==> src/rtl/mips_mem_pkg.sv <==
// Shared types and sizes for the data-memory port arbiter.
package mips_mem_pkg;
    localparam int DMEM_ADDR_W = 8;
    localparam int DATA_W = 32;
    localparam int STARVE_LIMIT = 4;

    typedef enum logic [1:0] {
        RUN,
        HALT_REQ,
        HALT
    } arb_state_t;
endpackage

==> src/rtl/dmem_port_arbiter_starve_ctr.sv <==
// Saturating count of denied debug-request cycles; raises starved at the limit.
module arb_starve_ctr #(
    parameter int LIMIT = 4
) (
    input  logic clk,
    input  logic reset,
    input  logic inc,
    input  logic clr,
    output logic starved
);
    localparam int CW = $clog2(LIMIT + 1);

    logic [CW-1:0] cnt_q, cnt_d;

    always_comb begin
        cnt_d = cnt_q;
        if (clr) begin
            cnt_d = '0;
        end else if (inc && (cnt_q < CW'(LIMIT))) begin
            cnt_d = cnt_q + 1'b1;
        end
    end

    always_ff @(posedge clk) begin
        if (reset) begin
            cnt_q <= '0;
        end else begin
            cnt_q <= cnt_d;
        end
    end

    assign starved = (cnt_q >= CW'(LIMIT));
endmodule

==> src/rtl/dmem_port_arbiter.sv <==
// Single-port data memory arbiter between the MEM stage and a debug/loader port,
// with a CPU halt handshake so the debug side can own memory undisturbed.
module dmem_port_arbiter #(
    parameter int ADDR_W = mips_mem_pkg::DMEM_ADDR_W,
    parameter int DATA_W = mips_mem_pkg::DATA_W,
    parameter int STARVE_LIMIT = mips_mem_pkg::STARVE_LIMIT
) (
    input  logic              clk,
    input  logic              reset,
    input  logic              cpu_req,
    input  logic              cpu_we,
    input  logic [31:0]       cpu_addr,
    input  logic [DATA_W-1:0] cpu_wdata,
    output logic [DATA_W-1:0] cpu_rdata,
    output logic              cpu_rvalid,
    output logic              cpu_stall,
    input  logic              dbg_req,
    input  logic              dbg_we,
    input  logic [ADDR_W-1:0] dbg_addr,
    input  logic [DATA_W-1:0] dbg_wdata,
    output logic [DATA_W-1:0] dbg_rdata,
    output logic              dbg_ack,
    input  logic              dbg_hold,
    output logic              halted,
    output logic              mem_en,
    output logic              mem_we,
    output logic [ADDR_W-1:0] mem_addr,
    output logic [DATA_W-1:0] mem_wdata,
    input  logic [DATA_W-1:0] mem_rdata
);
    import mips_mem_pkg::*;

    arb_state_t state_q, state_d;
    logic cpu_rv_q, cpu_rv_d;
    logic dbg_ack_q, dbg_ack_d;
    logic dbg_rd_q, dbg_rd_d;

    logic gnt_cpu, gnt_dbg, ld_gnt;
    logic dbg_ok, starved, starve_inc;
    logic unused_addr;

    // Byte offset and high address bits carry no meaning for word memory.
    assign unused_addr = ^{cpu_addr[31:ADDR_W+2], cpu_addr[1:0]};

    // The ack cycle must not re-grant the still-held request.
    assign dbg_ok = dbg_req && !dbg_ack_q;

    always_comb begin
        gnt_cpu = 1'b0;
        gnt_dbg = 1'b0;
        if (!reset) begin
            unique case (state_q)
                RUN, HALT_REQ: begin
                    if (starved && dbg_ok) begin
                        gnt_dbg = 1'b1;
                    end else if (cpu_req && !cpu_rv_q) begin
                        gnt_cpu = 1'b1;
                    end else if (dbg_ok) begin
                        gnt_dbg = 1'b1;
                    end
                end
                HALT: gnt_dbg = dbg_ok;
                default: ;
            endcase
        end
    end

    assign ld_gnt = gnt_cpu && !cpu_we;
    assign starve_inc = !reset && dbg_ok && !gnt_dbg;

    always_comb begin
        state_d = state_q;
        unique case (state_q)
            RUN: begin
                if (dbg_hold) state_d = HALT_REQ;
            end
            HALT_REQ: begin
                if (!dbg_hold) state_d = RUN;
                else if (!ld_gnt) state_d = HALT;
            end
            HALT: begin
                if (!dbg_hold) state_d = RUN;
            end
            default: state_d = RUN;
        endcase
    end

    always_comb begin
        mem_en    = 1'b0;
        mem_we    = 1'b0;
        mem_addr  = '0;
        mem_wdata = '0;
        if (gnt_dbg) begin
            mem_en    = 1'b1;
            mem_we    = dbg_we;
            mem_addr  = dbg_addr;
            mem_wdata = dbg_wdata;
        end else if (gnt_cpu) begin
            mem_en    = 1'b1;
            mem_we    = cpu_we;
            mem_addr  = cpu_addr[ADDR_W+1:2];
            mem_wdata = cpu_wdata;
        end
    end

    assign cpu_rv_d  = ld_gnt;
    assign dbg_ack_d = gnt_dbg;
    assign dbg_rd_d  = gnt_dbg && !dbg_we;

    always_ff @(posedge clk) begin
        if (reset) begin
            state_q   <= RUN;
            cpu_rv_q  <= 1'b0;
            dbg_ack_q <= 1'b0;
            dbg_rd_q  <= 1'b0;
        end else begin
            state_q   <= state_d;
            cpu_rv_q  <= cpu_rv_d;
            dbg_ack_q <= dbg_ack_d;
            dbg_rd_q  <= dbg_rd_d;
        end
    end

    arb_starve_ctr #(
        .LIMIT(STARVE_LIMIT)
    ) u_starve (
        .clk    (clk),
        .reset  (reset),
        .inc    (starve_inc),
        .clr    (gnt_dbg),
        .starved(starved)
    );

    // A reset landing mid-transaction swallows the pending return pulses.
    assign cpu_rvalid = cpu_rv_q && !reset;
    assign cpu_rdata  = cpu_rvalid ? mem_rdata : '0;
    assign dbg_ack    = dbg_ack_q && !reset;
    assign dbg_rdata  = (dbg_ack && dbg_rd_q) ? mem_rdata : '0;
    assign halted     = (state_q == HALT) && !reset;
    assign cpu_stall  = !reset && ((cpu_req && !gnt_cpu && !cpu_rv_q) || ld_gnt);
endmodule

==> config.mk <==
export PLATFORM = asap7
export DESIGN_NAME = dmem_port_arbiter
export DESIGN_NICKNAME = d
export VERILOG_FILES = /design/src/rtl/mips_mem_pkg.sv /design/src/rtl/dmem_port_arbiter_starve_ctr.sv /design/src/rtl/dmem_port_arbiter.sv
export SDC_FILE = /design/constraint.sdc
export NUM_CORES = 1
export LEC_CHECK = 0
export ABC_AREA = 1
export BUFFER_PORTS_ARGS = -buffer_cell BUFx4_ASAP7_75t_R
export CAP_MARGIN = 15
export CORE_ASPECT_RATIO = 1.2
export CORE_MARGIN = 1
export CORE_UTILIZATION = 28
export CORNER = TC
export DETAILED_ROUTE_END_ITERATION = 6
export HOLD_SLACK_MARGIN = 3.0
export PLACE_DENSITY = 0.7
export SLEW_MARGIN = 10
export SYNTH_ARGS = -nofsm -noshare
export SYNTH_HDL_FRONTEND = slang
export SYNTH_HIERARCHICAL = 1
export SYNTH_MINIMUM_KEEP_SIZE = 0
export SYNTH_SLANG_ARGS = --single-unit
export TNS_END_PERCENT = 20
==> constraint.sdc <==
# times in ps, capacitances in fF
create_clock -name clk -period 455 [get_ports clk]
set_input_delay 68.25 -clock clk [delete_from_list [all_inputs] [get_ports clk]]
set_output_delay 68.25 -clock clk [all_outputs]
set_load 2 [all_outputs]
==> impl_metrics.env, run 1 <==
export IMPL_critical_path_peak_fanout=19
export IMPL_cts_root_buf="BUFx2_ASAP7_75t_R"
export IMPL_placement_io_buffers=228
export IMPL_core_area_um2=84.7
export IMPL_place_hpwl_um=821
export IMPL_internal_power_uw=76.0
export IMPL_power_per_cell_area_mw_per_mm2=2420
export IMPL_run_status="finished clean"
export IMPL_maxCapViolCount=0
export IMPL_detailed_route_wire_length_per_cell_um=1.64
export IMPL_timing_hold_worst_endpoint="dbg_rd_q"
export IMPL_drc=0
export IMPL_syn_to_final_growth_pct=101
export IMPL_unique_masters_post_synth=21
export IMPL_drt_initial_drc_count=44
export IMPL_ant_nets=0
export IMPL_worstPathArrival_ps=312
export IMPL_final_cells=551
export IMPL_period_needed_ps=380
export IMPL_post_synth_inst_count=258
export IMPL_area_after_dpl_um2=48.7
export IMPL_slew_of_the_pin_with_the_lowest_slew_margin_ps=208
export IMPL_first_global_vias=2947
export IMPL_synth_xor_area_share_pct=1.44
export IMPL_ys_dominant_reg_cell="DFFHQNx1_ASAP7_75t_R"
export IMPL_largest_family_of_logic_cells_by_synthesized_area="simple AND/OR/NAND/NOR gates"
export IMPL_totalNegativeSetupSlack_ps=0
export IMPL_post_cts_resize_count=0
export IMPL_final_setup_violation_count=0
export IMPL_clkSinkCount=8
export IMPL_cts_reportedPaths_clkPinSlew_ps=16
export IMPL_pwr_share_clk_pct=11.4
export IMPL_detailroute_via_count=2896
export IMPL_final_setup_skew_ps=2.02
export IMPL_setup_worst_path_end_class="primary output"
export IMPL_worst_min_delay_path_startpoint="dbg_we"
export IMPL_min_path_type="input port to register"
export IMPL_r2r_worst_path_cells=7
export IMPL_antennaDiodeCount=0
export IMPL_number_of_endpoints_with_negative_hold_slack_in_the_final_report=0
export IMPL_rr_endpoint="u_starve/cnt_q[1]"
export IMPL_switching_power_uw=42.1
export IMPL_die_height_um=12.2
export IMPL_slew_headroom_pct=34.9
export IMPL_crit_top_cell="NAND2x2_ASAP7_75t_R"
export IMPL_post_cts_hold_buffer_count=0
export IMPL_worstSetupStartpointType="register"
export IMPL_clock_latency_ps=37
export IMPL_grt_start_max_net_pins=46
export IMPL_setup_reg_to_reg_worst_slack_ps=200
export IMPL_post_route_cells_drive_above_1_share_pct=58.9
export IMPL_cts_inserted_buffers=3
export IMPL_viasPerCell=5.26
export IMPL_ctsLongestPathBuffers=2
export IMPL_synth_compound_area_share_pct=22.9
export IMPL_whs_path_depth=2
export IMPL_seq_power_share_pct=19.3
export IMPL_worstPathRequired_ps=387
export IMPL_ys_async_sr_fraction_pct=0
export IMPL_netlist_area_um2=24.4
export IMPL_whs_ps=49.0
export IMPL_yosys_area_share_adder_pct=0
export IMPL_bufs_and_invs_on_worst_path=3
export IMPL_maxSlewViolCount=0
export IMPL_vdd_drop_max_uv=801
export IMPL_postRouteWirelength_um=902
export IMPL_synthesis_area_per_instance_um2=0.0944
export IMPL_io_pins=253
export IMPL_worstSetupPathType="register to primary output"
export IMPL_postCtsSetupBuffers=0
export IMPL_synth_yosys_seq_area_share_pct=9.58
export IMPL_number_of_synthesized_register_bits=8
export IMPL_dr_pass1_iters=2
export IMPL_wire_length_of_the_first_global_routing_pass_mm=1.40
export IMPL_critical_path_reg2reg_startpoint="state_q[1]"
export IMPL_mappedNetlistNets=401
export IMPL_critical_path_cell_by_cell="NAND2x2, NOR2x2, NAND2x2, INVx3, BUFx6f, NAND2x1, OAI21x1, BUFx4"
export IMPL_cts_htree_levels=1
export IMPL_initial_utilization_pct=28.8
export IMPL_final_nets=622
export IMPL_synth_simple_gate_area_share_pct=49.6
export IMPL_worst_path_max_delay_cell="DFFHQNx1_ASAP7_75t_R"
export IMPL_grt_remaining_overflow=0
export IMPL_final_area_um2=48.9
export IMPL_p_comb_share_pct=69.2
export IMPL_timing_critical_path_max_delay_family="buffers and inverters"
export IMPL_fp_dieArea_um2=128
export IMPL_placed_cells=548
export IMPL_fmax_ghz=2.63
export IMPL_total_power_uw=118
export IMPL_gp_congestion=0.575
export IMPL_num_rows=37
export IMPL_critPathMaxStageDelay_ps=71
export IMPL_period_share_pct=83.5
export IMPL_cellLeakagePower_nw=58.9
export IMPL_tritoncts="done"
export IMPL_rsz0062_at_grt="false"
export IMPL_global_route_usage_total_pct=8.29
export IMPL_chipWidth_um=10.5
export IMPL_ys_warnings_count=33
export IMPL_switch_share_pct=35.6
==> final cells by class <==
class                   instances  area, um2
clock buffers                   3      0.219
well taps                      74       2.16
flip-flops and latches          8       2.33
fillers                       494       35.8
inverters                      51       2.29
repair buffers                233       23.9
multi-input cells             182       18.0
==> how the worst max path moves through the flow <==
| stage | from | to | slack, ps | cells past startpoint |
|---|---|---|---|---|
| 2_1_floorplan | state_q[1] | mem_wdata[10] | 174 | 5 |
| 3_3_place_gp | reset | mem_wdata[27] | 90 | 10 |
| 3_5_place_dp | reset | mem_wdata[30] | 89 | 10 |
| 4_1_cts | state_q[1] | mem_wdata[30] | 77 | 8 |
| 5_1_grt | state_q[1] | mem_addr[2] | 62 | 8 |
| 6_report | state_q[1] | mem_wdata[28] | 75 | 8 |
==> flip-flops by register name, summed over array words and instances, names as in the netlist <==
| signal | cells |
|---|---|
| cpu_rv_q | 1 |
| dbg_ack_q | 1 |
| dbg_rd_q | 1 |
| state_q | 2 |
| u_starve/cnt_q | 3 |
==> logic make-up after synthesis <==
kind of cell / after synthesis
AOI/OAI and AO/OA: 48
and+or+nand+nor: 132
buffers and inverters: 68
xor gates and xnor gates: 2
DFF: 8
==> layout by cell type (no fill, tap or decap) <==
| cell | netlist | layout |
|---|---|---|
| OAI21x1_ASAP7_75t_R | 43 | 43 |
| BUFx4_ASAP7_75t_R | 0 | 228 |
| AO21x1_ASAP7_75t_R | 1 | 1 |
| DFFHQNx1_ASAP7_75t_R | 8 | 8 |
| OR2x2_ASAP7_75t_R | 1 | 1 |
| INVx3_ASAP7_75t_R | 2 | 2 |
| NOR2x1_ASAP7_75t_R | 12 | 12 |
| OA211x2_ASAP7_75t_R | 1 | 1 |
| NOR2x2_ASAP7_75t_R | 2 | 2 |
| NAND2x1_ASAP7_75t_R | 44 | 44 |
| NAND3x1_ASAP7_75t_R | 1 | 1 |
| AOI21x1_ASAP7_75t_R | 3 | 3 |
| BUFx3_ASAP7_75t_R | 0 | 2 |
| AND2x2_ASAP7_75t_R | 34 | 34 |
| AND3x4_ASAP7_75t_R | 1 | 1 |
| AND3x1_ASAP7_75t_R | 33 | 33 |
| INVx1_ASAP7_75t_R | 49 | 49 |
| XOR2x1_ASAP7_75t_R | 2 | 2 |
| BUFx2_ASAP7_75t_R | 9 | 3 |
| NAND2x2_ASAP7_75t_R | 3 | 3 |
| BUFx6f_ASAP7_75t_R | 5 | 3 |
| AND2x4_ASAP7_75t_R | 1 | 1 |
==> routing by layer <==
metal / up-vias / track usage, % / wire [um]
M1: 1225 / - / -
M7: - / 0 / 0
M3: 264 / 14.6 / 354
M2: 1331 / 14.8 / 283
M6: 0 / 0 / 0
M4: 76 / 8.64 / 205
M5: 0 / 3.31 / 59
==> through the flow <==
stage          worst slack [ps]  util, %
2_1_floorplan               174        -
3_3_place_gp               90.2     57.5
3_5_place_dp               89.3     57.5
4_1_cts                    76.6     57.7
5_1_grt                    61.8     57.7
6_report                   75.0     57.7
==> power groups by stage <==
stage | combinational (mW) | sequential [mW] | clock [mW]
detailed placement | 0.0825 | 0.0235 | 0
global route | 0.0855 | 0.0228 | 0.0146
global placement | 0.0820 | 0.0234 | 0
finish | 0.0818 | 0.0228 | 0.0135
CTS | 0.0827 | 0.0228 | 0.0136
floorplan | 0.0353 | 0.0234 | 0
==> cell usage after synthesis (3+ instances only) <==
| cell type | n | area (um2) |
|---|---|---|
| DFFHQNx1_ASAP7_75t_R | 8 | 2.33 |
| NOR2x1_ASAP7_75t_R | 12 | 1.05 |
| OAI21x1_ASAP7_75t_R | 43 | 5.02 |
| AND2x2_ASAP7_75t_R | 34 | 2.97 |
| INVx1_ASAP7_75t_R | 49 | 2.14 |
| BUFx4f_ASAP7_75t_R | 3 | 0.350 |
| NAND2x2_ASAP7_75t_R | 3 | 0.437 |
| AOI21x1_ASAP7_75t_R | 3 | 0.350 |
| AND3x1_ASAP7_75t_R | 33 | 2.89 |
| NAND2x1_ASAP7_75t_R | 44 | 3.85 |
| BUFx6f_ASAP7_75t_R | 5 | 0.729 |
| BUFx2_ASAP7_75t_R | 9 | 0.656 |
==> worst reg2reg max path: stages (launching register included) <==
cell	delay, ps
DFFHQNx1_ASAP7_75t_R	71
INVx1_ASAP7_75t_R	33
NOR2x1_ASAP7_75t_R	20
OAI21x1_ASAP7_75t_R	17
BUFx6f_ASAP7_75t_R	36
INVx1_ASAP7_75t_R	17
OR2x2_ASAP7_75t_R	34
AOI21x1_ASAP7_75t_R	15
Note: power is estimated with default switching activity, not from simulation.
==> run 2, diff against run 1 <==
==> constraint.sdc (replaced) <==
# times in ps, capacitances in fF
create_clock -name clk -period 390 [get_ports clk]
set_input_delay 58.5 -clock clk [delete_from_list [all_inputs] [get_ports clk]]
set_output_delay 58.5 -clock clk [all_outputs]
set_load 2 [all_outputs]
==> impl_metrics.env, run 2 (synthesis results as in run 1) <==
export IMPL_run_status="finished clean"
export IMPL_final_common_cell="BUFx4_ASAP7_75t_R"
export IMPL_ctsLongestPathBuffers=2
export IMPL_critical_path_reg2reg_startpoint="state_q[1]"
export IMPL_drc=0
export IMPL_grt_remaining_overflow=0
export IMPL_tritoncts="done"
export IMPL_critPathMaxStageDelay_ps=71
export IMPL_dr_pass1_iters=2
export IMPL_worstPathArrival_ps=307
export IMPL_syn_to_final_growth_pct=102
export IMPL_postRouteWirelength_um=906
export IMPL_final_cells=553
export IMPL_placement_io_buffers=228
export IMPL_total_power_uw=138
export IMPL_first_global_vias=2900
export IMPL_grt_start_max_net_pins=46
export IMPL_top_regs="u_starve/cnt_q (3), state_q (2)"
export IMPL_global_route_usage_total_pct=8.45
export IMPL_setup_worst_path_end_class="primary output"
export IMPL_cts_reportedPaths_clkPinSlew_ps=15
export IMPL_timing_critical_path_max_delay_family="buffers and inverters"
export IMPL_slew_headroom_pct=65.5
export IMPL_post_cts_hold_buffer_count=0
export IMPL_commonest_non_fill_non_tap_cells_in_the_layout="228 x BUFx4_ASAP7_75t_R, 49 x INVx1_ASAP7_75t_R, 44 x NAND2x1_ASAP7_75t_R"
export IMPL_timing_hold_worst_endpoint="dbg_rd_q"
export IMPL_die_height_um=12.2
export IMPL_worst_path_max_delay_cell="DFFHQNx1_ASAP7_75t_R"
export IMPL_period_needed_ps=365
export IMPL_num_rows=37
export IMPL_place_hpwl_um=823
export IMPL_final_setup_violation_count=0
export IMPL_chipWidth_um=10.5
export IMPL_r2r_worst_path_cells=7
export IMPL_final_setup_skew_ps=2.24
export IMPL_totalNegativeSetupSlack_ps=0
export IMPL_cellLeakagePower_nw=59.4
export IMPL_rsz0062_at_grt="false"
export IMPL_clock_latency_ps=37
export IMPL_finalWorstSetupSlack_ps=24.5
export IMPL_final_area_um2=49.1
export IMPL_slew_of_the_pin_with_the_lowest_slew_margin_ps=110
export IMPL_antennaDiodeCount=0
export IMPL_min_path_type="input port to register"
export IMPL_biggest_register="u_starve/cnt_q"
export IMPL_worstPathRequired_ps=332
export IMPL_placed_cells=550
export IMPL_final_nets=624
export IMPL_cts_inserted_buffers=3
export IMPL_whs_ps=39.4
export IMPL_ant_nets=0
export IMPL_rr_endpoint="u_starve/cnt_q[1]"
export IMPL_post_route_cells_drive_above_1_share_pct=59.1
export IMPL_clkSinkCount=8
export IMPL_timing_critical_path_from="state_q[1]"
export IMPL_power_per_cell_area_mw_per_mm2=2810
export IMPL_initial_utilization_pct=28.8
export IMPL_cts_root_buf="BUFx2_ASAP7_75t_R"
export IMPL_drt_initial_drc_count=42
export IMPL_period_share_pct=93.7
export IMPL_viasPerCell=5.17
export IMPL_vdd_drop_max_uv=952
export IMPL_pre_cts_slack_ps=46.4
export IMPL_gp_congestion=0.559
export IMPL_detailed_route_wire_length_per_cell_um=1.64
export IMPL_maxCapViolCount=0
export IMPL_io_pins=253
export IMPL_critical_path_peak_fanout=19
export IMPL_whs_path_depth=2
export IMPL_final_core_density_pct=58.0
export IMPL_wire_length_of_the_first_global_routing_pass_mm=1.42
export IMPL_maxSlewViolCount=0
export IMPL_max_ffs_per_register=3
export IMPL_detailroute_via_count=2861
export IMPL_worst_min_delay_path_startpoint="dbg_we"
export IMPL_post_cts_resize_count=0
export IMPL_fmax_ghz=2.74
export IMPL_core_area_um2=84.7
export IMPL_crit_top_cell="NAND2x2_ASAP7_75t_R"
export IMPL_bufs_and_invs_on_worst_path=3
export IMPL_cts_htree_levels=1
export IMPL_nFillCells=489
export IMPL_worstSetupPathType="register to primary output"
export IMPL_fp_dieArea_um2=128
export IMPL_critical_path_cell_by_cell="NAND2x2, NOR2x2, NAND2x2, INVx3, BUFx6f, NAND2x1, OAI21x1, BUFx4"
export IMPL_setup_reg_to_reg_worst_slack_ps=131
export IMPL_postCtsSetupBuffers=0
export IMPL_worstSetupStartpointType="register"
export IMPL_area_after_dpl_um2=48.9
export IMPL_number_of_endpoints_with_negative_hold_slack_in_the_final_report=0
[run 2: how the worst max path moves through the flow]
stage               slack (ps)  depth (start not counted)             to
global placement            46                         10  mem_wdata[13]
floorplan                  119                          5  mem_wdata[10]
global route                12                          8    mem_addr[1]
detailed placement          46                         10  mem_wdata[13]
CTS                         24                          8  mem_wdata[13]
finish                      25                          8  mem_wdata[28]
[run 2: layer usage]
metal	vias up	wire (um)	global-route usage (%)
M6	0	0	0
M5	0	63	3.70
M4	77	209	8.74
M3	275	351	14.3
M1	1229	-	-
M2	1280	281	15.6
M7	-	0	0
[run 2: power by group]
| part | internal (mW) | total (mW) | switching, mW |
|---|---|---|---|
| clock | 0.00785 | 0.0156 | 0.00778 |
| sequential | 0.0256 | 0.0266 | 0.00104 |
| combinational | 0.0556 | 0.0960 | 0.0403 |
| total | 0.0891 | 0.138 | 0.0491 |
[run 2: layout make-up]
cell class	count	area (um2)	share of cell area [%]
Sequential cell	8	2.33	4.75
Timing Repair Buffer	235	24.1	49.1
Inverter	51	2.29	4.66
Clock buffer	3	0.219	0.445
Multi-Input combinational cell	182	18.0	36.7
Tap cell	74	2.16	4.39
==> run 3, diff against run 2 <==
--- a/config.mk
+++ b/config.mk
@@ -7,14 +7,13 @@
 export LEC_CHECK = 0
 export ABC_AREA = 1
 export BUFFER_PORTS_ARGS = -buffer_cell BUFx4_ASAP7_75t_R
-export CAP_MARGIN = 15
 export CORE_ASPECT_RATIO = 1.2
 export CORE_MARGIN = 1
-export CORE_UTILIZATION = 28
+export CORE_UTILIZATION = 34
 export CORNER = TC
 export DETAILED_ROUTE_END_ITERATION = 6
 export HOLD_SLACK_MARGIN = 3.0
-export PLACE_DENSITY = 0.7
+export PLACE_DENSITY = 0.82
 export SLEW_MARGIN = 10
 export SYNTH_ARGS = -nofsm -noshare
 export SYNTH_HDL_FRONTEND = slang
==> impl_metrics.env, run 3 (synthesis results as in run 1) <==
export IMPL_maxCapViolCount=0
export IMPL_vdd_drop_max_uv=871
export IMPL_cts_inserted_buffers=3
export IMPL_rsz0062_at_grt="false"
export IMPL_gp_congestion=0.559
export IMPL_chipWidth_um=9.73
export IMPL_postRouteWirelength_um=887
export IMPL_grt_remaining_overflow=0
export IMPL_power_per_cell_area_mw_per_mm2=2830
export IMPL_cts_htree_levels=1
export IMPL_bufs_and_invs_on_worst_path=3
export IMPL_period_share_pct=93.7
export IMPL_worst_min_delay_path_startpoint="dbg_we"
export IMPL_max_ffs_per_register=3
export IMPL_final_setup_skew_ps=2.55
export IMPL_fp_dieArea_um2=110
export IMPL_worstSetupPathType="register to primary output"
export IMPL_timing_hold_worst_endpoint="dbg_rd_q"
export IMPL_worst_path_max_delay_cell="DFFHQNx1_ASAP7_75t_R"
export IMPL_post_cts_resize_count=0
export IMPL_ctsLongestPathBuffers=2
export IMPL_setup_reg_to_reg_worst_slack_ps=145
export IMPL_die_height_um=11.3
export IMPL_critPathMaxStageDelay_ps=71
export IMPL_worstPathArrival_ps=307
export IMPL_place_hpwl_um=811
export IMPL_first_global_vias=2943
export IMPL_io_pins=253
export IMPL_cts_reportedPaths_clkPinSlew_ps=14
export IMPL_final_setup_violation_count=0
export IMPL_cellLeakagePower_nw=59.5
export IMPL_final_common_cell="BUFx4_ASAP7_75t_R"
export IMPL_drt_initial_drc_count=52
export IMPL_r2r_worst_path_cells=7
export IMPL_postCtsSetupBuffers=0
export IMPL_detailed_route_wire_length_per_cell_um=1.62
export IMPL_cts_root_buf="BUFx2_ASAP7_75t_R"
export IMPL_clkSinkCount=8
export IMPL_slew_of_the_pin_with_the_lowest_slew_margin_ps=84.4
export IMPL_post_route_cells_drive_above_1_share_pct=59.2
export IMPL_placement_io_buffers=228
export IMPL_maxSlewViolCount=0
export IMPL_grt_start_max_net_pins=37
export IMPL_num_rows=34
export IMPL_global_route_usage_total_pct=9.86
export IMPL_critical_path_reg2reg_startpoint="state_q[1]"
export IMPL_antennaDiodeCount=0
export IMPL_worstPathRequired_ps=332
export IMPL_top_regs="u_starve/cnt_q (3), state_q (2)"
export IMPL_crit_top_cell="NAND2x2_ASAP7_75t_R"
export IMPL_drc=0
export IMPL_viasPerCell=5.33
export IMPL_number_of_endpoints_with_negative_hold_slack_in_the_final_report=0
export IMPL_final_nets=625
export IMPL_post_cts_hold_buffer_count=0
export IMPL_setup_worst_path_end_class="primary output"
export IMPL_fmax_ghz=2.74
export IMPL_totalNegativeSetupSlack_ps=0
export IMPL_syn_to_final_growth_pct=101
export IMPL_ant_nets=0
export IMPL_tritoncts="done"
export IMPL_critical_path_cell_by_cell="NAND2x2, NOR2x2, NAND2x2, INVx3, BUFx6f, NAND2x1, OAI21x1, BUFx4"
export IMPL_period_needed_ps=365
export IMPL_biggest_register="u_starve/cnt_q"
export IMPL_clock_latency_ps=37
export IMPL_timing_critical_path_max_delay_family="buffers and inverters"
export IMPL_whs_path_depth=2
export IMPL_commonest_non_fill_non_tap_cells_in_the_layout="228 x BUFx4_ASAP7_75t_R, 49 x INVx1_ASAP7_75t_R, 44 x NAND2x1_ASAP7_75t_R"
export IMPL_rr_endpoint="u_starve/cnt_q[1]"
export IMPL_initial_utilization_pct=34.6
export IMPL_detailroute_via_count=2923
export IMPL_run_status="finished clean"
export IMPL_critical_path_peak_fanout=18
export IMPL_dr_pass1_iters=3
export IMPL_worstSetupStartpointType="register"
export IMPL_core_area_um2=70.4
export IMPL_slew_headroom_pct=73.6
export IMPL_wire_length_of_the_first_global_routing_pass_mm=1.40
export IMPL_total_power_uw=139
export IMPL_min_path_type="input port to register"
-- run 3: worst register-to-register path: stages, from the launching register on --
cell and delay (ps):
DFFHQNx1_ASAP7_75t_R 71, INVx1_ASAP7_75t_R 33, NOR2x1_ASAP7_75t_R 20, OAI21x1_ASAP7_75t_R 19, BUFx3_ASAP7_75t_R 33, INVx1_ASAP7_75t_R 11, OR2x2_ASAP7_75t_R 31, AOI21x1_ASAP7_75t_R 15
-- run 3: worst max-delay path by stage --
stage                    end  startpoint  cells after the start
6_report         mem_addr[2]  state_q[1]                      8
5_1_grt          mem_addr[2]  state_q[1]                      8
4_1_cts          mem_addr[2]  state_q[1]                      8
3_5_place_dp     mem_addr[2]       reset                     10
3_3_place_gp     mem_addr[5]       reset                     10
2_1_floorplan  mem_wdata[10]  state_q[1]                      5
-- run 3: where the power goes --
group / internal, mW / switching, mW
sequential: 0.0256 / 0.00107
clock: 0.00786 / 0.00777
combinational: 0.0559 / 0.0403
-- run 3: final cells by class --
type,instances,area [um2]
clock buffer,3,0.219
fill,399,21.4
inverter,51,2.29
multi-input combinational,182,18.0
sequential,8,2.33
tap,68,1.98
timing repair buffer,236,24.2
-- run 3: metrics by stage --
stage                     hold WS [ps]  util, %  setup WS, ps  instance area, um2  instances
final                             39.8     69.7          24.7                49.0        548
after global routing              38.8     69.7          12.7                49.0        548
after CTS                         39.7     69.7          26.5                49.0        548
after detailed placement          69.2     69.3          47.4                48.8        545
after global placement            68.7     69.3          50.1                48.8        545
after floorplan                   55.9        -           119                24.4        258
-- run 3: metal layers --
metal	vias to the layer above	routed length [um]	track usage [%]	share of wire [%]
M1	1230	-	-	-
M2	1362	308	19.1	35
M3	274	331	16.3	37
M4	57	184	9.54	21
M5	0	63	4.11	7.1
M6	0	0	0	0
M7	-	0	0	0
